--- src/rtl/acc_cpu_param_if.sv ---
// Fetch and data-memory bus for acc_cpu_param.
// The master side is the core and the slave side is the ROM/RAM/bus fabric.
interface acc_cpu_param_if #(
    parameter int DW = 8,
    parameter int AW = 8
);
    logic [7+DW:0]  instr_in;
    logic           instr_valid;
    logic [AW-1:0]  pc_out;
    logic [AW-1:0]  mem_addr;
    logic [DW-1:0]  mem_wdata;
    logic [DW-1:0]  mem_rdata;
    logic           mem_req;
    logic           mem_we;
    logic           mem_ack;

    modport master (
        input  instr_in, instr_valid, mem_rdata, mem_ack,
        output pc_out, mem_addr, mem_wdata, mem_req, mem_we
    );

    modport slave (
        output instr_in, instr_valid, mem_rdata, mem_ack,
        input  pc_out, mem_addr, mem_wdata, mem_req, mem_we
    );
endinterface

--- src/rtl/acc_cpu_param.sv ---
// Parametrised accumulator core: fetch/exec/mem FSM, hardware return stack,
// valid-handshaked instruction fetch and req/ack data memory.
module acc_cpu_param #(
    parameter int DW          = 8,
    parameter int AW          = 8,
    parameter int STACK_DEPTH = 4
) (
    input  logic              clk,
    input  logic              res,
    acc_cpu_param_if.master   bus,
    output logic [DW-1:0]     ac_out,
    output logic [1:0]        flags_out,
    output logic              halted,
    output logic              stack_fault
);
    // Stack pointer must be able to hold STACK_DEPTH itself (the "full" value).
    localparam int              SPW     = $clog2(STACK_DEPTH + 1);
    localparam int              SLOTS   = 1 << SPW;
    localparam logic [SPW-1:0]  SP_FULL = SPW'(STACK_DEPTH);
    localparam logic [SPW-1:0]  SP_ONE  = SPW'(1);
    localparam logic [AW-1:0]   PC_ONE  = AW'(1);

    localparam logic [7:0] OP_NOP  = 8'h00;
    localparam logic [7:0] OP_LDI  = 8'h01;
    localparam logic [7:0] OP_LD   = 8'h02;
    localparam logic [7:0] OP_ST   = 8'h03;
    localparam logic [7:0] OP_ADD  = 8'h04;
    localparam logic [7:0] OP_ADDM = 8'h05;
    localparam logic [7:0] OP_SUB  = 8'h06;
    localparam logic [7:0] OP_AND  = 8'h07;
    localparam logic [7:0] OP_OR   = 8'h08;
    localparam logic [7:0] OP_XOR  = 8'h09;
    localparam logic [7:0] OP_JMP  = 8'h0A;
    localparam logic [7:0] OP_JZ   = 8'h0B;
    localparam logic [7:0] OP_JC   = 8'h0C;
    localparam logic [7:0] OP_CALL = 8'h0D;
    localparam logic [7:0] OP_RET  = 8'h0E;
    localparam logic [7:0] OP_HLT  = 8'h0F;

    typedef enum logic [1:0] {ST_FETCH, ST_EXEC, ST_MEM, ST_HALT} state_t;

    state_t          state, state_nx;
    logic [AW-1:0]   pc, pc_inc;
    logic [DW-1:0]   ac;
    logic            c_flag, z_flag;
    logic [7+DW:0]   ir;
    logic [7:0]      opcode;
    logic [DW-1:0]   imm;
    logic [AW-1:0]   opa;
    logic [AW-1:0]   addr_q;
    logic [DW-1:0]   wdata_q;
    logic            we_q;
    logic [SPW-1:0]  sp, sp_dec;
    logic [AW-1:0]   stack [SLOTS];
    logic            stack_full, stack_empty, push;
    logic [DW:0]     add_imm, sub_imm, add_mem;

    assign opcode      = ir[7+DW:DW];
    assign imm         = ir[DW-1:0];
    assign opa         = imm[AW-1:0];
    assign pc_inc      = pc + PC_ONE;
    assign sp_dec      = sp - SP_ONE;
    assign stack_full  = (sp == SP_FULL);
    assign stack_empty = (sp == '0);
    assign push        = (state == ST_EXEC) && (opcode == OP_CALL) && !stack_full;
    // Extra top bit carries the ADD carry / SUB borrow.
    assign add_imm     = {1'b0, ac} + {1'b0, imm};
    assign sub_imm     = {1'b0, ac} - {1'b0, imm};
    assign add_mem     = {1'b0, ac} + {1'b0, bus.mem_rdata};

    // State register; reset abandons any access in flight.
    always_ff @(posedge clk or negedge res) begin
        if (!res) state <= ST_FETCH;
        else      state <= state_nx;
    end

    // Next-state decode; unknown opcodes and stack faults end in HALT.
    always_comb begin
        state_nx = state;
        unique case (state)
            ST_FETCH: if (bus.instr_valid) state_nx = ST_EXEC;
            ST_EXEC: begin
                case (opcode)
                    OP_LD, OP_ST, OP_ADDM: state_nx = ST_MEM;
                    OP_HLT:                state_nx = ST_HALT;
                    OP_CALL:               state_nx = stack_full  ? ST_HALT : ST_FETCH;
                    OP_RET:                state_nx = stack_empty ? ST_HALT : ST_FETCH;
                    OP_NOP, OP_LDI, OP_ADD, OP_SUB, OP_AND, OP_OR, OP_XOR,
                    OP_JMP, OP_JZ, OP_JC:  state_nx = ST_FETCH;
                    default:               state_nx = ST_HALT;
                endcase
            end
            ST_MEM:  if (bus.mem_ack) state_nx = ST_FETCH;
            ST_HALT: state_nx = ST_HALT;
        endcase
    end

    // Outputs derived from registered state and datapath registers.
    always_comb begin
        bus.pc_out    = pc;
        bus.mem_addr  = addr_q;
        bus.mem_wdata = wdata_q;
        bus.mem_we    = we_q;
        bus.mem_req   = (state == ST_MEM);
        halted        = (state == ST_HALT);
        ac_out        = ac;
        flags_out     = {c_flag, z_flag};
    end

    // Datapath: IR latch, ALU/flags, PC sequencing, memory address/data regs.
    always_ff @(posedge clk or negedge res) begin
        if (!res) begin
            pc          <= '0;
            ac          <= '0;
            c_flag      <= 1'b0;
            z_flag      <= 1'b0;
            ir          <= '0;
            addr_q      <= '0;
            wdata_q     <= '0;
            we_q        <= 1'b0;
            sp          <= '0;
            stack_fault <= 1'b0;
        end else begin
            case (state)
                ST_FETCH: if (bus.instr_valid) ir <= bus.instr_in;
                ST_EXEC: begin
                    case (opcode)
                        OP_NOP: pc <= pc_inc;
                        OP_LDI: begin
                            ac     <= imm;
                            z_flag <= (imm == '0);
                            pc     <= pc_inc;
                        end
                        OP_LD, OP_ADDM: begin
                            addr_q <= opa;
                            we_q   <= 1'b0;
                        end
                        OP_ST: begin
                            addr_q  <= opa;
                            we_q    <= 1'b1;
                            wdata_q <= ac;
                        end
                        OP_ADD: begin
                            ac     <= add_imm[DW-1:0];
                            c_flag <= add_imm[DW];
                            z_flag <= (add_imm[DW-1:0] == '0);
                            pc     <= pc_inc;
                        end
                        OP_SUB: begin
                            ac     <= sub_imm[DW-1:0];
                            c_flag <= sub_imm[DW];
                            z_flag <= (sub_imm[DW-1:0] == '0);
                            pc     <= pc_inc;
                        end
                        OP_AND: begin
                            ac     <= ac & imm;
                            z_flag <= ((ac & imm) == '0);
                            pc     <= pc_inc;
                        end
                        OP_OR: begin
                            ac     <= ac | imm;
                            z_flag <= ((ac | imm) == '0);
                            pc     <= pc_inc;
                        end
                        OP_XOR: begin
                            ac     <= ac ^ imm;
                            z_flag <= ((ac ^ imm) == '0);
                            pc     <= pc_inc;
                        end
                        OP_JMP: pc <= opa;
                        OP_JZ:  pc <= z_flag ? opa : pc_inc;
                        OP_JC:  pc <= c_flag ? opa : pc_inc;
                        OP_CALL: begin
                            if (stack_full) begin
                                stack_fault <= 1'b1;
                            end else begin
                                sp <= sp + SP_ONE;
                                pc <= opa;
                            end
                        end
                        OP_RET: begin
                            if (stack_empty) begin
                                stack_fault <= 1'b1;
                            end else begin
                                sp <= sp_dec;
                                pc <= stack[sp_dec];
                            end
                        end
                        default: ; // HLT and illegal opcodes keep PC on the halting word
                    endcase
                end
                ST_MEM: begin
                    if (bus.mem_ack) begin
                        if (opcode == OP_LD) begin
                            ac     <= bus.mem_rdata;
                            z_flag <= (bus.mem_rdata == '0);
                        end else if (opcode == OP_ADDM) begin
                            ac     <= add_mem[DW-1:0];
                            c_flag <= add_mem[DW];
                            z_flag <= (add_mem[DW-1:0] == '0);
                        end
                        pc <= pc_inc;
                    end
                end
                default: ;
            endcase
        end
    end

    // Return-address storage; contents are only meaningful below sp.
    always_ff @(posedge clk) begin
        if (push) stack[sp] <= pc_inc;
    end
endmodule

--- src/flat_wrapper.sv ---
// flat-port wrapper written by rule: the top's interface ports become plain ports
module acc_cpu_param_flat 
#(
    parameter int DW          = 8,
    parameter int AW          = 8,
    parameter int STACK_DEPTH = 4
)
  (clk, res, ac_out, flags_out, halted, stack_fault, bus_instr_in, bus_instr_valid, bus_mem_rdata, bus_mem_ack, bus_pc_out, bus_mem_addr, bus_mem_wdata, bus_mem_req, bus_mem_we);
  acc_cpu_param_if #(.DW(DW), .AW(AW)) bus_i ();
  input  logic clk;
  input  logic res;
  output logic [DW-1:0] ac_out;
  output logic [1:0] flags_out;
  output logic halted;
  output logic stack_fault;
  input wire logic [$bits(bus_i.instr_in)-1:0] bus_instr_in;
  input wire logic [$bits(bus_i.instr_valid)-1:0] bus_instr_valid;
  input wire logic [$bits(bus_i.mem_rdata)-1:0] bus_mem_rdata;
  input wire logic [$bits(bus_i.mem_ack)-1:0] bus_mem_ack;
  output wire logic [$bits(bus_i.pc_out)-1:0] bus_pc_out;
  output wire logic [$bits(bus_i.mem_addr)-1:0] bus_mem_addr;
  output wire logic [$bits(bus_i.mem_wdata)-1:0] bus_mem_wdata;
  output wire logic [$bits(bus_i.mem_req)-1:0] bus_mem_req;
  output wire logic [$bits(bus_i.mem_we)-1:0] bus_mem_we;
  assign bus_i.instr_in = bus_instr_in;
  assign bus_i.instr_valid = bus_instr_valid;
  assign bus_i.mem_rdata = bus_mem_rdata;
  assign bus_i.mem_ack = bus_mem_ack;
  assign bus_pc_out = bus_i.pc_out;
  assign bus_mem_addr = bus_i.mem_addr;
  assign bus_mem_wdata = bus_i.mem_wdata;
  assign bus_mem_req = bus_i.mem_req;
  assign bus_mem_we = bus_i.mem_we;
  acc_cpu_param #(.DW(DW), .AW(AW), .STACK_DEPTH(STACK_DEPTH)) u_core (.clk(clk), .res(res), .bus(bus_i), .ac_out(ac_out), .flags_out(flags_out), .halted(halted), .stack_fault(stack_fault));
endmodule
--- config.mk ---
export PLATFORM = asap7
export DESIGN_NAME = acc_cpu_param_flat
export DESIGN_NICKNAME = d
export VERILOG_FILES = /design/src/rtl/acc_cpu_param_if.sv /design/src/rtl/acc_cpu_param.sv /design/src/flat_wrapper.sv
export SDC_FILE = /design/constraint.sdc
export NUM_CORES = 1
export LEC_CHECK = 0
export ABC_AREA = 0
export BUFFER_PORTS_ARGS = -buffer_cell BUFx2_ASAP7_75t_R
export CAP_MARGIN = 20
export CORE_AREA = 1.5 1.5 15.3 15.5
export CORNER = BC
export DETAILED_ROUTE_END_ITERATION = 10
export DIE_AREA = 0 0 16.8 17
export MAX_ROUTING_LAYER = M5
export PLACE_DENSITY = 0.78
export SKIP_LAST_GASP = 1
export SYNTH_ARGS = -nofsm -noshare
export SYNTH_HDL_FRONTEND = slang
export SYNTH_SLANG_ARGS = --single-unit
--- constraint.sdc ---
# times in ps, capacitances in fF
create_clock -name clk -period 880 [get_ports clk]
set_input_delay 44 -clock clk [delete_from_list [all_inputs] [get_ports clk]]
set_output_delay 44 -clock clk [all_outputs]
set_load 10 [all_outputs]
--- asap7_excerpts/config.mk ---
# Some lines of asap7/config.mk
# The design's config.mk overrides what is set with ?=.
export DONT_USE_CELLS          = *x1p*_ASAP7* *xp*_ASAP7*
export DONT_USE_CELLS          += SDF* ICG*
export MIN_ROUTING_LAYER       ?= M2
export MIN_CLK_ROUTING_LAYER   ?= M4
export MAX_ROUTING_LAYER       ?= M7
--- asap7_excerpts/tech.lef ---
# Some lines of asap7/lef/asap7_tech_1x_201209.lef
LAYER M2
  TYPE ROUTING ;
  DIRECTION HORIZONTAL ;
  WIDTH 0.018 ;
  PITCH 0.045 0.036 ;
END M2
LAYER M3
  TYPE ROUTING ;
  DIRECTION VERTICAL ;
  PITCH 0.036 ;
  WIDTH 0.018 ;
END M3
LAYER M4
  TYPE ROUTING ;
  DIRECTION HORIZONTAL ;
  PITCH 0.048 ;
  WIDTH 0.024 ;
END M4
LAYER M5
  TYPE ROUTING ;
  DIRECTION VERTICAL ;
  PITCH 0.048 ;
  WIDTH 0.024 ;
END M5
LAYER M6
  TYPE ROUTING ;
  DIRECTION HORIZONTAL ;
  PITCH 0.064 ;
  WIDTH 0.032 ;
END M6
LAYER M7
  TYPE ROUTING ;
  DIRECTION VERTICAL ;
  PITCH 0.064 ;
  WIDTH 0.032 ;
  TYPE ROUTING ;
  DIRECTION VERTICAL ;
END M7
# Some lines of asap7/lef/asap7sc7p5t_28_R_1x_220121a.lef
SITE asap7sc7p5t
  CLASS CORE ;
  SIZE 0.054 BY 0.270 ;
END asap7sc7p5t
--- asap7_excerpts/setRC.tcl ---
# Some lines of asap7/setRC.tcl
# kohm/um and fF/um, for estimates until the routed wires are extracted.
set_layer_rc -layer M2 -resistance 4.62311E-02 -capacitance 1.84542E-01
set_layer_rc -layer M3 -resistance 3.63251E-02 -capacitance 1.53955E-01
set_layer_rc -layer M4 -resistance 2.03083E-02 -capacitance 1.89434E-01
set_layer_rc -layer M5 -resistance 1.93005E-02 -capacitance 1.71593E-01
set_layer_rc -layer M6 -resistance 1.18619E-02 -capacitance 1.76146E-01
set_layer_rc -layer M7 -resistance 1.25311E-02 -capacitance 1.47030E-01
set_wire_rc -signal -resistance 3.23151E-02 -capacitance 1.73323E-01
set_wire_rc -clock -resistance 5.13971E-02 -capacitance 1.44549E-01
--- asap7_excerpts/cells.lib ---
/* Parts of the Liberty data used for synthesis and timing (excerpt, values as in the source).
   Cells: for some kinds of gate, the type with the most instances after synthesis of run 1. Some
   cells of the worst setup path after synthesis of run 1 are included. Delay tables are given for
   some arcs of that path, cut to the rows and columns near its slews and loads. Where several
   tables fit an arc's edges, the slowest sets its delay; tables that set no delay on this path are
   left out. The other tables are samples, cut to their first index points. Units and nominal
   conditions, the same in each file, are given once. Other cells, attributes and tables are
   omitted. */
/* asap7/lib/NLDM/asap7sc7p5t_AO_RVT_FF_nldm_211120.lib.gz */
library (asap7sc7p5t_AO_RVT_FF_nldm_211120) {
  delay_model : table_lookup;
  capacitive_load_unit (1,ff);
  leakage_power_unit : "1pW";
  time_unit : "1ps";
  voltage_unit : "1V";
  nom_temperature : 0;
  nom_voltage : 0.77;
  operating_conditions (PVT_0P77V_0C) {
    process : 1;
    temperature : 0;
    voltage : 0.77;
  }
  lu_table_template (delay_template_7x7_x1) {
    variable_1 : input_net_transition;
    variable_2 : total_output_net_capacitance;
  }
  cell (AO21x1_ASAP7_75t_R) {
    area : 0.08748;
    leakage_power () {
      value : 82.0151;
    }
    pin (Y) {
      direction : output;
      function : "(A1 * A2) + (B)";
    }
    pin (A1) {
      direction : input;
      capacitance : 0.620008;
      rise_capacitance : 0.620008;
      fall_capacitance : 0.611597;
    }
    pin (A2) {
      direction : input;
      capacitance : 0.634173;
      rise_capacitance : 0.634173;
      fall_capacitance : 0.634001;
    }
    pin (B) {
      direction : input;
      capacitance : 0.634463;
      rise_capacitance : 0.626818;
      fall_capacitance : 0.634463;
    }
  }
  cell (AO22x1_ASAP7_75t_R) {
    area : 0.13122;
    pin (Y) {
      direction : output;
      function : "(A1 * A2) + (B1 * B2)";
      timing () {
        related_pin : "B2";
        timing_sense : positive_unate;
        timing_type : combinational;
        when : "(!A1 * A2 * B1)";
        cell_fall (delay_template_7x7_x1) {
          index_1 ("20, 40, 80");
          index_2 ("1.44, 2.88, 5.76");
          values ( \
            "23.885, 27.8604, 34.9775", \
            "28.7921, 32.8667, 40.063", \
            "35.5845, 39.7483, 47.0205" \
          );
        }
      }
    }
    pin (A1) {
      direction : input;
      capacitance : 0.415121;
      rise_capacitance : 0.415121;
      fall_capacitance : 0.414887;
    }
    pin (A2) {
      direction : input;
      capacitance : 0.451093;
      rise_capacitance : 0.445555;
      fall_capacitance : 0.451093;
    }
    pin (B1) {
      direction : input;
      capacitance : 0.439486;
      rise_capacitance : 0.439486;
      fall_capacitance : 0.434294;
    }
    pin (B2) {
      direction : input;
      capacitance : 0.466129;
      rise_capacitance : 0.466129;
      fall_capacitance : 0.465552;
    }
  }
}
/* asap7/lib/NLDM/asap7sc7p5t_INVBUF_RVT_FF_nldm_220122.lib.gz */
library (asap7sc7p5t_INVBUF_RVT_FF_nldm_211120) {
  lu_table_template (delay_template_7x7_x1) {
    variable_1 : input_net_transition;
    variable_2 : total_output_net_capacitance;
  }
  cell (BUFx3_ASAP7_75t_R) {
    area : 0.08748;
    pin (Y) {
      direction : output;
      function : "A";
      timing () {
        related_pin : "A";
        timing_sense : positive_unate;
        timing_type : combinational;
        cell_fall (delay_template_7x7_x1) {
          index_1 ("20, 40");
          index_2 ("2.88, 5.76, 11.52, 23.04");
          values ( \
            "18.4813, 21.196, 26.0084, 35.091", \
            "23.1935, 26.0286, 30.9357, 40.0614" \
          );
        }
      }
    }
    pin (A) {
      direction : input;
      capacitance : 0.693513;
      rise_capacitance : 0.693366;
      fall_capacitance : 0.693513;
    }
  }
  cell (INVx1_ASAP7_75t_R) {
    area : 0.04374;
    leakage_power () {
      value : 32.6162;
    }
    pin (Y) {
      direction : output;
      function : "!A";
      timing () {
        related_pin : "A";
        timing_sense : negative_unate;
        timing_type : combinational;
        cell_rise (delay_template_7x7_x1) {
          index_1 ("5, 10, 20, 40");
          index_2 ("5.76, 11.52, 23.04");
          values ( \
            "18.4988, 33.611, 63.8098", \
            "20.1878, 35.2695, 65.3812", \
            "23.6779, 38.7117, 68.7532", \
            "30.6086, 45.8807, 76.0423" \
          );
        }
      }
    }
    pin (A) {
      direction : input;
      capacitance : 0.683716;
      rise_capacitance : 0.683678;
      fall_capacitance : 0.683716;
    }
  }
}
/* asap7/lib/NLDM/asap7sc7p5t_OA_RVT_FF_nldm_211120.lib.gz */
library (asap7sc7p5t_OA_RVT_FF_nldm_211120) {
  power_lut_template (power_template_7x7_x1) {
    variable_1 : input_transition_time;
    variable_2 : total_output_net_capacitance;
  }
  cell (OA21x2_ASAP7_75t_R) {
    area : 0.10206;
    leakage_power () {
      value : 118.393;
    }
    pin (Y) {
      direction : output;
      function : "(A1 * B) + (A2 * B)";
      internal_power () {
        related_pin : "B";
        when : "(!A1 * A2)";
        rise_power (power_template_7x7_x1) {
          index_1 ("5, 10, 20");
          index_2 ("1.44, 2.88");
          values ( \
            "0.2211, 0.231332", \
            "0.215092, 0.224645", \
            "0.210249, 0.217085" \
          );
        }
      }
    }
    pin (A1) {
      direction : input;
      capacitance : 0.618357;
      rise_capacitance : 0.61012;
      fall_capacitance : 0.618357;
    }
    pin (A2) {
      direction : input;
      capacitance : 0.64849;
      rise_capacitance : 0.64849;
      fall_capacitance : 0.648421;
    }
    pin (B) {
      direction : input;
      capacitance : 0.636321;
      rise_capacitance : 0.636321;
      fall_capacitance : 0.629252;
    }
  }
}
/* asap7/lib/NLDM/asap7sc7p5t_SIMPLE_RVT_FF_nldm_211120.lib.gz */
library (asap7sc7p5t_SIMPLE_RVT_FF_nldm_250407) {
  lu_table_template (delay_template_7x7) {
    variable_1 : input_net_transition;
    variable_2 : total_output_net_capacitance;
  }
  power_lut_template (power_template_7x7) {
    variable_1 : input_transition_time;
    variable_2 : total_output_net_capacitance;
  }
  cell (NAND2x1_ASAP7_75t_R) {
    area : 0.08748;
    cell_leakage_power : 73.0228;
    leakage_power () {
      value : 73.0228;
    }
    pin (Y) {
      direction : output;
      function : "(!A) + (!B)";
      internal_power () {
        related_pin : "B";
        rise_power (power_template_7x7) {
          index_1 ("5, 10, 20");
          index_2 ("0.72, 1.44");
          values ( \
            "0.258992, 0.283162", \
            "0.236216, 0.257186", \
            "0.228164, 0.240709" \
          );
        }
      }
    }
    pin (A) {
      direction : input;
      capacitance : 1.07898;
      rise_capacitance : 1.07898;
      fall_capacitance : 1.04531;
    }
    pin (B) {
      direction : input;
      capacitance : 1.08055;
      rise_capacitance : 1.07894;
      fall_capacitance : 1.08055;
    }
  }
  cell (NOR2x1_ASAP7_75t_R) {
    area : 0.08748;
    pin (Y) {
      direction : output;
      function : "(!A * !B)";
      timing () {
        related_pin : "B";
        timing_sense : negative_unate;
        timing_type : combinational;
        cell_rise (delay_template_7x7) {
          index_1 ("5, 10, 20");
          index_2 ("0.72, 1.44, 2.88");
          values ( \
            "5.97304, 7.93538, 11.7201", \
            "7.35075, 9.4301, 13.2457", \
            "9.11875, 11.9025, 16.3684" \
          );
        }
      }
    }
    pin (A) {
      direction : input;
      capacitance : 1.08944;
      rise_capacitance : 1.05275;
      fall_capacitance : 1.08944;
    }
    pin (B) {
      direction : input;
      capacitance : 1.10419;
      rise_capacitance : 1.10419;
      fall_capacitance : 1.10223;
    }
  }
  cell (OR4x1_ASAP7_75t_R) {
    area : 0.10206;
    pin (Y) {
      direction : output;
      function : "(A) + (B) + (C) + (D)";
      timing () {
        related_pin : "C";
        timing_sense : positive_unate;
        timing_type : combinational;
        cell_fall (delay_template_7x7) {
          index_1 ("5, 10");
          index_2 ("0.72, 1.44");
          values ( \
            "25.011, 27.8934", \
            "25.9044, 28.7735" \
          );
        }
      }
    }
    pin (A) {
      direction : input;
      capacitance : 0.65693;
      rise_capacitance : 0.65693;
      fall_capacitance : 0.65538;
    }
    pin (B) {
      direction : input;
      capacitance : 0.613645;
      rise_capacitance : 0.602144;
      fall_capacitance : 0.613645;
    }
    pin (C) {
      direction : input;
      capacitance : 0.612334;
      rise_capacitance : 0.599666;
      fall_capacitance : 0.612334;
    }
    pin (D) {
      direction : input;
      capacitance : 0.630443;
      rise_capacitance : 0.61667;
      fall_capacitance : 0.630443;
    }
  }
  cell (XOR2x2_ASAP7_75t_R) {
    area : 0.16038;
    pin (Y) {
      direction : output;
      function : "(A * !B) + (!A * B)";
      timing () {
        related_pin : "B";
        timing_sense : non_unate;
        timing_type : combinational;
        cell_rise (delay_template_7x7) {
          index_1 ("20, 40");
          index_2 ("1.44, 2.88");
          values ( \
            "28.3523, 30.9757", \
            "32.7811, 35.3928" \
          );
        }
      }
    }
    pin (A) {
      direction : input;
      capacitance : 0.995826;
      rise_capacitance : 0.918719;
      fall_capacitance : 0.995826;
    }
    pin (B) {
      direction : input;
      capacitance : 1.08174;
      rise_capacitance : 1.08174;
      fall_capacitance : 1.0752;
    }
  }
}
/* asap7/lib/NLDM/asap7sc7p5t_SEQ_RVT_FF_nldm_220123.lib */
library (asap7sc7p5t_SEQ_RVT_FF_nldm_220123) {
  lu_table_template (delay_template_7x7) {
    variable_1 : input_net_transition;
    variable_2 : total_output_net_capacitance;
  }
  cell (DFFASRHQNx1_ASAP7_75t_R) {
    area : 0.37908;
    pin (QN) {
      direction : output;
      function : "IQN";
      timing () {
        related_pin : "CLK";
        timing_sense : non_unate;
        timing_type : rising_edge;
        cell_fall (delay_template_7x7) {
          index_1 ("5, 10, 20");
          index_2 ("2.88, 5.76");
          values ( \
            "46.7566, 56.3899", \
            "48.2945, 57.9249", \
            "51.0991, 60.73" \
          );
        }
      }
    }
    pin (CLK) {
      direction : input;
      capacitance : 0.503152;
      rise_capacitance : 0.503152;
      fall_capacitance : 0.502958;
    }
    pin (D) {
      direction : input;
      capacitance : 0.623429;
      rise_capacitance : 0.623429;
      fall_capacitance : 0.620511;
    }
    pin (RESETN) {
      direction : input;
      capacitance : 0.802909;
      rise_capacitance : 0.802909;
      fall_capacitance : 0.800303;
    }
    pin (SETN) {
      direction : input;
      capacitance : 1.16446;
      rise_capacitance : 1.16211;
      fall_capacitance : 1.16446;
    }
    ff (IQN,IQNN) {
      clear : "!SETN";
      clocked_on : "CLK";
      next_state : "!D";
      preset : "!RESETN";
    }
  }
}
* Yosys cells after proc, flatten, opt, wreduce, memory -nomap -nowiden *
Memory sizes are Yosys's and may differ from the RTL's.
Index checks and enable logic that the tools add are counted.

word-level totals
  bits in registers = 57
  memories kept = 1
  RAM bits = 64

operators by class
  reductions and logical operators = 31
  muxes and demuxes = 37
  bitwise logic cells = 3
  add/subtract/negate cells = 6
  equality and inequality tests = 32

memories
  name          words  bits a word  rd ports  clocked after Yosys merged registers in  wr ports  line                 text
  u_core.stack  8      8            1         0                                        1         acc_cpu_param.sv:54  logic [AW-1:0] stack [SLOTS];

operators by type and width
  cell                   number
  $pmux W8 S6            2
  $logic_not A8 Y1       9
  $mux W8                8
  $eq A8 B4 Y1 const B   7
  $eq A8 B3 Y1 const B   4
  $pmux W8 S2            2
  $add A8 B8 Y9          2
  $eq A8 B2 Y1 const B   2
  $pmux W2 S4            2
  $ne A7 B7 Y1 const B   2
  $reduce_and A4 Y1      3
  $mux W1                10
  $ne A2 B2 Y1 const B   5
  $pmux W1 S2            5
  $reduce_and A2 Y1      5
  $reduce_and A5 Y1      2
  $reduce_or A10 Y1      1
  $ne A3 B3 Y1 const B   3
  $sub A8 B8 Y9          1
  $add A8 B1 Y8 const B  1
  $and A8 B8 Y8          1
  $eq A8 B1 Y1 const B   1
  $mux W2                4
  $or A8 B8 Y8           1
  19 further kinds       26

* Longest topological paths before layout *
Gate-level depths: netlist of run 1.

  word-level depth = 6
  depth in mapped cells = 12
  gate-level depth less buffers = 11

* Worst setup path after synthesis of run 1 *
OpenSTA, ideal clock, no wires.

  kind = reg-to-reg
  from = reg u_core.ac[1] (netlist: u_core.ac_out[1])
  to = reg u_core.z_flag
  stages on the path, launching flop included = 12
  data required time = 865.3 ps
  arrival = 306.8 ps
  slack = 558.4 ps
  buffers on the path = 1
  library setup time = 14.7 ps
  cell sequence = DFFASRHQNx1 BUFx3 INVx1 AOI22x1 AO22x1 FAx1 XOR2x2 XNOR2x2 OR4x1 NOR2x1 AO31x2 AO31x2

between the ends
  cells in the longest elaborated chain, start to end = 6

ends and longest elaborated chain
  element                 line                  text
  start, declared         acc_cpu_param.sv:44   logic [DW-1:0] ac;
  start signal, assigned  acc_cpu_param.sv:130  ac <= imm;
  start signal, assigned  acc_cpu_param.sv:144  ac <= add_imm[DW-1:0];
  start signal, assigned  acc_cpu_param.sv:150  ac <= sub_imm[DW-1:0];
  $add A8 B8 Y9           acc_cpu_param.sv:69   assign add_mem = {1'b0, ac} + {1'b0, bus.mem_rdata};
  $logic_not A8 Y1        acc_cpu_param.sv:200  z_flag <= (add_mem[DW-1:0] == '0);
  $mux W1                 acc_cpu_param.sv:197  end else if (opcode == OP_ADDM) begin
  $mux W1                 acc_cpu_param.sv:194  if (opcode == OP_LD) begin
  $mux W1                 acc_cpu_param.sv:193  if (bus.mem_ack) begin
  $pmux W1 S2 (*)         acc_cpu_param.sv:124  case (state)
  end signal, assigned    acc_cpu_param.sv:131  z_flag <= (imm == '0);
  end signal, assigned    acc_cpu_param.sv:196  z_flag <= (bus.mem_rdata == '0);
  end signal, assigned    acc_cpu_param.sv:200
  end, declared           acc_cpu_param.sv:45   logic c_flag, z_flag;

Every way passes the cells marked *; elsewhere a longest branch is shown, timed or not. The select of a mux whose other input is x is not followed.
A chain may end at the register's enable or synchronous reset.

* Worst setup path after layout of run 1 *
  from = reg u_core.state[1]
  to = out bus_mem_req

between the ends
  cells in the longest elaborated chain, start to end = 1

ends and longest elaborated chain
  element                 line                  text
  start, declared         acc_cpu_param.sv:42   state_t state, state_nx;
  start signal, assigned  acc_cpu_param.sv:74   else state <= state_nx;
  $eq A2 B2 Y1            acc_cpu_param.sv:104  bus.mem_req = (state == ST_MEM);
  end, declared           flat_wrapper.sv:23    output wire logic [$bits(bus_i.mem_req)-1:0] bus_mem_req;

Every way passes these cells.

* Use of the excerpt's cells after synthesis of run 1 *
instances and area
  cell                           number  total area (um^2)
  OA21x2                         97      9.900
  INVx1                          88      3.849
  NAND2x1                        80      6.998
  AO21x1                         79      6.911
  DFFASRHQNx1                    57      21.608
  NOR2x1                         41      3.587
  BUFx3                          13      1.137
  OR4x1                          11      1.123
  XOR2x2                         10      1.604
  AO22x1                         9       1.181
  types not in the excerpt (38)  390     54.617
  total                          875     112.514

* Worst setup path after synthesis of run 1, arc by arc *
OpenSTA, ideal clock, no wires.

launch
  kind = reg-to-reg
  launch clock arrival = 0.0 ps

arcs
  cell         timing arc  edge in and out  input transition (ps)  output load (fF)  arc delay (ps)
  DFFASRHQNx1  CLK to QN   rise to fall     0.0                    4.98              52.2
  BUFx3        A to Y      fall to fall     36.8                   7.17              26.4
  INVx1        A to Y      fall to rise     15.9                   13.85             43.4
  AOI22x1      A1 to Y     rise to fall     83.6                   1.00              12.9
  AO22x1       B2 to Y     fall to fall     21.0                   1.65              24.7
  FAx1         CI to CON   fall to rise     12.6                   1.77              21.3
  XOR2x2       B to Y      rise to rise     38.8                   2.12              33.7
  XNOR2x2      B to Y      rise to fall     11.5                   0.61              24.5
  OR4x1        C to Y      fall to fall     6.5                    1.10              26.8
  NOR2x1       B to Y      fall to rise     11.9                   1.16              9.0
  AO31x2       A2 to Y     rise to rise     11.7                   1.16              16.6
  AO31x2       A2 to Y     rise to rise     9.1                    0.62              15.1

at the end point
  arrival = 306.8 ps
  data required time = 865.3 ps
  slack = 558.4 ps

==> out/qor.yml, run 1 <==
finalCritPeriodShare: 0.372
clk_pin_slew_ps: 11
routedWlPerCell_um: 2.35
grt_use_total: 0.141
die_w_um: 16.8
ys_warn_count: 2
holdWs_ps: 3.26
finalClockSkew_ps: 3.56
coreArea_sq_um: 190
crit_required_ps: 836
syn_inst: 875
cts-root-buf: "BUFx4"
initial_core_util: 0.593
hpwl_um: 1850
p_per_area_nw_per_um2: 3690
clk_path_buf_depth: 2
outcome: "complete, no violations"
cts.sinks: 113
internal-power_uw: 359
yosysSeqAreaShare: 0.337
gp_congestion: 0.663
fillers: 997
multiInputGateArea_sq_um: 65.5
reg2regPathDepth: 11
power_leakage_uw: 0.0867
switchingPower_uw: 103
die_area_sq_um: 286
start_kind: "flop"
cp-end-kind: "output port"
drv_cap: 0
arrival_ps: 284
clockPowerShare: 0.613
slew_headroom: 0.241
ant_nets: 0
diodes: 0
reg2reg_to: "u_core.c_flag$_DFFE_PN0P_"
cts_inserted_buffers: 17
finalMaxSlewViolations: 0
m4_length_um: 353
regArea_sq_um: 37.9
synth.distinct_cells: 48
vias: 8638
htreeDepth: 4
power.share.sequential: 0.348
setup_viol: 0
finish.net_count: 1003
drive_gt1_frac: 0.368
synth-async-reset-ratio: 0.504
cp_max_fo: 19
rrSetupSlack_ps: 560
port_buffers: 65
avgSynthCellArea_sq_um: 0.129
hold_viol_final: 0
worst-setup-path-type: "reg -> out"
fin_crit_ps: 328
fin_setup_tns_ps: 0
grt_pass1_vias: 7458
drtIter0Drc: 314
routed_wl_um: 2550
ioPinCount: 66
wl_m2_um: 1030
power_frac_comb: 0.038
area_growth_pct: 11.5
grt_max_degree: 58
row_count: 51
postCtsSetupBuffers: 0
power_uw: 463
timing.fmax_ghz: 3.05
swShare: 0.223
synth_ff_type: "DFFASRHQNx1"
r2r-start: "u_core.ac_out[1]$_DFFE_PN0P_"
clkLatencyLatePin_ps: 62
worst_pin_slew_ps: 243
die_y_um: 17
mostFrequentLayoutCells: "97 x OA21x2, 88 x INVx1, 81 x BUFx2, 80 x NAND2x1, 79 x AO21x1"
vdd_drop_max_v: 0.00164
overflow: 0
vias_per_cell: 7.97
rsz0062_at_grt: "no"
hp-class: "in -> async"
grt_first_pass_wirelength_um: 3960
mostFrequentLayoutCell: "OA21x2"
cts_tree: "done"
wl_m3_um: 1120
first_pass_iters: 4
synth-seq-cells: 113
drc: 0
syn-cell-area_sq_um: 113
## critical path, cell delays in order (launching register included)
cell and delay, ps:
DFFASRHQNx1 67, INVx1 21, NAND2x1 44, INVx2 43, BUFx2 39
## layer usage
| metal | global-route usage | vias to the layer above | part of all wire |
|---|---|---|---|
| M3 | 0.194 | 721 | 0.44 |
| M7 | - | - | 0 |
| M6 | - | 0 | 0 |
| M2 | 0.285 | 4677 | 0.40 |
| M5 | 0.0210 | 0 | 0.017 |
| M1 | - | 3187 | - |
| M4 | 0.0308 | 53 | 0.14 |
## registers in the layout, summed over array words and instances, names as in the netlist
register              cells
u_core.ac_out             8
u_core.bus.mem_addr       8
u_core.bus.mem_wdata      8
u_core.bus.mem_we         1
u_core.bus.pc_out         8
u_core.c_flag             1
u_core.ir                16
u_core.sp                 3
u_core.stack             56
u_core.stack_fault        1
u_core.state              2
u_core.z_flag             1
## layout make-up
type / instances / share of cell area
clock buffers: 24 / 0.0454
flip-flops and latches: 113 / 0.302
well taps: 102 / 0.0237
clock inverters: 7 / 0.00500
repair buffers: 82 / 0.0478
tie cells: 57 / 0.0199
multi-input cells: 605 / 0.522
inverters: 94 / 0.0335
## power by group through the flow
stage                     clock network, uW  registers, uW  logic [uW]
after floorplan                           0            166        9.88
after global placement                    0            166        15.9
after detailed placement                  0            166        15.9
after CTS                               285            161        17.6
after global routing                    292            161        18.6
final                                   284            161        17.7
## kinds of logic after synthesis
group	after synthesis	share of synthesized area
buffers and inverters	156	0.0802
other	1	0.000389
adders and majority gates	19	0.0254
AOI/OAI and AO/OA	295	0.292
xor gates and xnor gates	42	0.0599
and+or+nand+nor	249	0.205
DFF	113	0.337
## synthesized netlist by cell type, drive strengths merged (10+ instances only)
cell	number	area (sq um)
AOI21	13	1.52
BUF	62	4.83
AO21	80	7.01
AO32	15	1.75
AND3	22	1.94
OR2	11	0.962
NOR2	41	3.59
OR4	11	1.12
DFFASRHQN	57	21.6
XOR2	10	1.60
XNOR2	32	5.13
NAND2	81	7.14
MAJ	14	1.84
INV	94	4.20
OA211	27	3.15
DFFHQN	56	16.3
AND2	31	2.77
OA21	97	9.90
AND4	20	2.07
OR3	20	1.75
AO221	24	3.51
## stage by stage
stage | util | cells | cell area, sq um | worst slack (ps)
3_3_place_gp | 0.622 | 1037 | 118 | 569
4_1_cts | 0.662 | 1084 | 125 | 556
5_1_grt | 0.662 | 1084 | 125 | 545
3_5_place_dp | 0.622 | 1037 | 118 | 566
2_1_floorplan | - | 931 | 115 | 558
6_report | 0.662 | 1084 | 125 | 552
## how the worst max path moves through the flow
stage	to	startpoint	slack, ps	depth (start not counted)
after floorplan	u_core.z_flag$_DFFE_PN0P_	u_core.ac_out[1]$_DFFE_PN0P_	558	11
after global placement	u_core.z_flag$_DFFE_PN0P_	u_core.ac_out[1]$_DFFE_PN0P_	569	10
after detailed placement	u_core.z_flag$_DFFE_PN0P_	u_core.ac_out[1]$_DFFE_PN0P_	566	10
after CTS	bus_mem_req	u_core.state[1]$_DFFE_PN0P_	556	4
after global routing	bus_mem_req	u_core.state[1]$_DFFE_PN0P_	545	4
final	bus_mem_req	u_core.state[1]$_DFFE_PN0P_	552	4
## repair_timing
action / 4_1_cts / 5_1_grt
gates resized for setup: 0 / 0
endpoints found under the hold margin: 16 / 0
hold buffers: 16 / 0
No activity file was read; power rests on OpenSTA's default activity.
==> inputs of run 2 (changes only) <==
--- a/config.mk
+++ b/config.mk
@@ -8,12 +8,12 @@
 export ABC_AREA = 0
 export BUFFER_PORTS_ARGS = -buffer_cell BUFx2_ASAP7_75t_R
 export CAP_MARGIN = 20
-export CORE_AREA = 1.5 1.5 15.3 15.5
+export CORE_AREA = 1.5 1.5 16 16.2
 export CORNER = BC
 export DETAILED_ROUTE_END_ITERATION = 10
-export DIE_AREA = 0 0 16.8 17
+export DIE_AREA = 0 0 17.5 17.7
 export MAX_ROUTING_LAYER = M5
-export PLACE_DENSITY = 0.78
+export PLACE_DENSITY = 0.74
 export SKIP_LAST_GASP = 1
 export SYNTH_ARGS = -nofsm -noshare
 export SYNTH_HDL_FRONTEND = slang
==> constraint.sdc (replaced) <==
# times in ps, capacitances in fF
create_clock -name clk -period 270 [get_ports clk]
set_input_delay 13.5 -clock clk [delete_from_list [all_inputs] [get_ports clk]]
set_output_delay 13.5 -clock clk [all_outputs]
set_load 10 [all_outputs]
==> out/qor.yml, run 2 (same netlist as run 1, synthesis figures left out) <==
drive_gt1_frac: 0.437  # +0.0689
placed_cell_area_sq_um: 123  # +4.0%
crit_buf_inv: 1  # -2
wl_m2_um: 1080  # +4.6%
htreeDepth: 4  # unchanged
port_buffers: 65  # unchanged
finish.net_count: 1115  # +11%
arrival_ps: 326  # +43 ps
finalClockSkew_ps: 3.66  # +0.0964 ps
grt_first_pass_wirelength_um: 4110  # +3.8%
hp-class: "in -> async"
mostFrequentLayoutCell: "BUFx2"
die_y_um: 17.7  # +4.1%
coreArea_sq_um: 211  # +11%
m4_length_um: 355  # +0.57%
vias_per_cell: 7.56  # -5.2%
mostFrequentLayoutCells: "140 x BUFx2, 97 x OA21x2, 85 x INVx1, 80 x NAND2x1, 79 x AO21x1"
top_register: "u_core.stack"
hold_viol_final: 2  # +2
fin_area_sq_um: 135  # +7.4%
vdd_drop_max_v: 0.00490  # +200%
finalMaxSlewViolations: 0  # unchanged
dpl_worst_slack_ps: 0.463  # -566 ps
cts-root-buf: "BUFx4"
wl_m3_um: 1220  # +8.1%
ioPinCount: 66  # unchanged
largest_reg_flops: 56  # unchanged
first_pass_iters: 4  # unchanged
p_per_area_nw_per_um2: 10900  # +200%
outcome: "complete, but fails checks"
violations: "hold timing, setup timing"
cp-end-kind: "flop"
final_util: 0.639  # -0.0230
cp_slowest_stage_delay_ps: 53  # -14 ps
row_count: 54  # +5.9%
reg_top3: "u_core.stack (56), u_core.ir (16)"
cp_max_fo: 4  # -15
initial_core_util: 0.533  # -0.0602
power_leakage_uw: 0.0971  # +12%
crit_required_ps: 326  # -510 ps
worst_slack_ps: -0.470  # -553 ps
gp_congestion: 0.667  # +0.72%
crit_slowest_cell: "DFFASRHQNx1"
cts_inserted_buffers: 17  # unchanged
diodes: 0  # unchanged
grt_use_total: 0.134  # -0.00703
fin_setup_tns_ps: -0.470  # -0.470 ps
start_kind: "flop"
slew_headroom: 0.344  # +0.104
hpwl_um: 1950  # +5.8%
fillers: 1098  # +10%
rsz0062_at_grt: "yes"
drv_cap: 0  # unchanged
grt_max_degree: 58  # unchanged
routed_wl_um: 2690  # +5.2%
crit_family: "compound AO/OA/AOI/OAI gates"
routedWlPerCell_um: 2.23  # -5.2%
holdWs_ps: -3.91  # -7.17 ps
clk_path_buf_depth: 2  # unchanged
path_cells: "AND2x2 -> FAx1 -> INVx1 -> FAx1 -> XOR2x2 -> AO221x1 -> AO221x1 -> AO21x1 -> OA211x2 -> AO21x1"
finalCritPeriodShare: 1.00
fin_crit_ps: 270
clk_pin_slew_ps: 12  # about the same
drc: 0  # unchanged
timing.fmax_ghz: 3.70
cts_resized: 0  # unchanged
ant_nets: 0  # unchanged
area_growth_pct: 19.7
worst-setup-path-type: "reg -> reg"
overflow: 0  # unchanged
cts.sinks: 113  # unchanged
drtIter0Drc: 296  # -5.7%
cts_tree: "done"
vias: 9091  # +5.2%
worst_pin_slew_ps: 210  # -33.2 ps
grt_pass1_vias: 7845  # +5.2%
clkLatencyLatePin_ps: 63  # about the same
setup_viol: 1  # +1
die_area_sq_um: 310  # +8.5%
die_w_um: 17.5  # +4.2%
[run 2: cell types whose count changed in the layout (fill, tap and decap cells not counted), moves of 2 or more]
cell / before / now
INVx1: 88 / 85
BUFx3: 1 / 53
BUFx2: 81 / 140
BUFx6f: 0 / 2
INVx5: 1 / 3
[run 2: path summary, 6_finish.rpt]
kind,cells past startpoint,end,slack [ps],start
worst max register to register,10,u_core.ac_out[3]$_DFFE_PN0P_,-0.5,u_core.ac_out[0]$_DFFE_PN0P_
worst min register to register,2,u_core.stack[7][2]$_DFFE_PP_,45,u_core.stack[7][2]$_DFFE_PP_
max in group asynchronous,2,u_core.bus.mem_addr[4]$_DFFE_PN0P_,223,res
min in group clk,6,u_core.state[0]$_DFFE_PN0P_,2,bus_instr_valid
worst max-delay path,10,u_core.ac_out[3]$_DFFE_PN0P_,-0.5,u_core.ac_out[0]$_DFFE_PN0P_
worst min-delay path,2,u_core.ir[5]$_DFFE_PN0P_,-4,res
[run 2: repair_timing]
item,CTS,global route
hold endpoints to repair,62,0
cloned,0,0
setup buffers,3,2
pin swaps,3,6
endpoints found under the setup margin,1,5
hold buffers,74,0
[run 2: per-stage QoR]
| step | power [uW] | instances |
|---|---|---|
| after floorplan | 572 | 931 |
| after global placement | 593 | 1092 |
| after detailed placement | 593 | 1092 |
| after CTS | 1480 | 1201 |
| after global routing | 1500 | 1203 |
| final | 1470 | 1203 |
[run 2: power by group]
part           switching (uW)  internal (uW)  total, uW
clock network             321            555        876
logic                    36.6           35.9       72.6
registers                   0            525        525
[run 2: layer usage]
metal / global-route usage / vias up / share of wire
M4: 0.0249 / 45 / 0.13
M2: 0.272 / 4947 / 0.40
M5: 0.0205 / 0 / 0.015
M3: 0.188 / 687 / 0.45
M7: - / - / 0
M6: - / 0 / 0
M1: - / 3412 / -
[run 2: cell type report]
class	count	area [sq um]	area share
clock buffer	22	4.99	0.0370
clock inverter	10	1.22	0.00909
inverter	94	4.36	0.0324
multi-input combinational	605	65.5	0.486
sequential	113	37.9	0.282
tap	108	3.15	0.0234
tie	57	2.49	0.0185
timing repair buffer	194	15.1	0.112
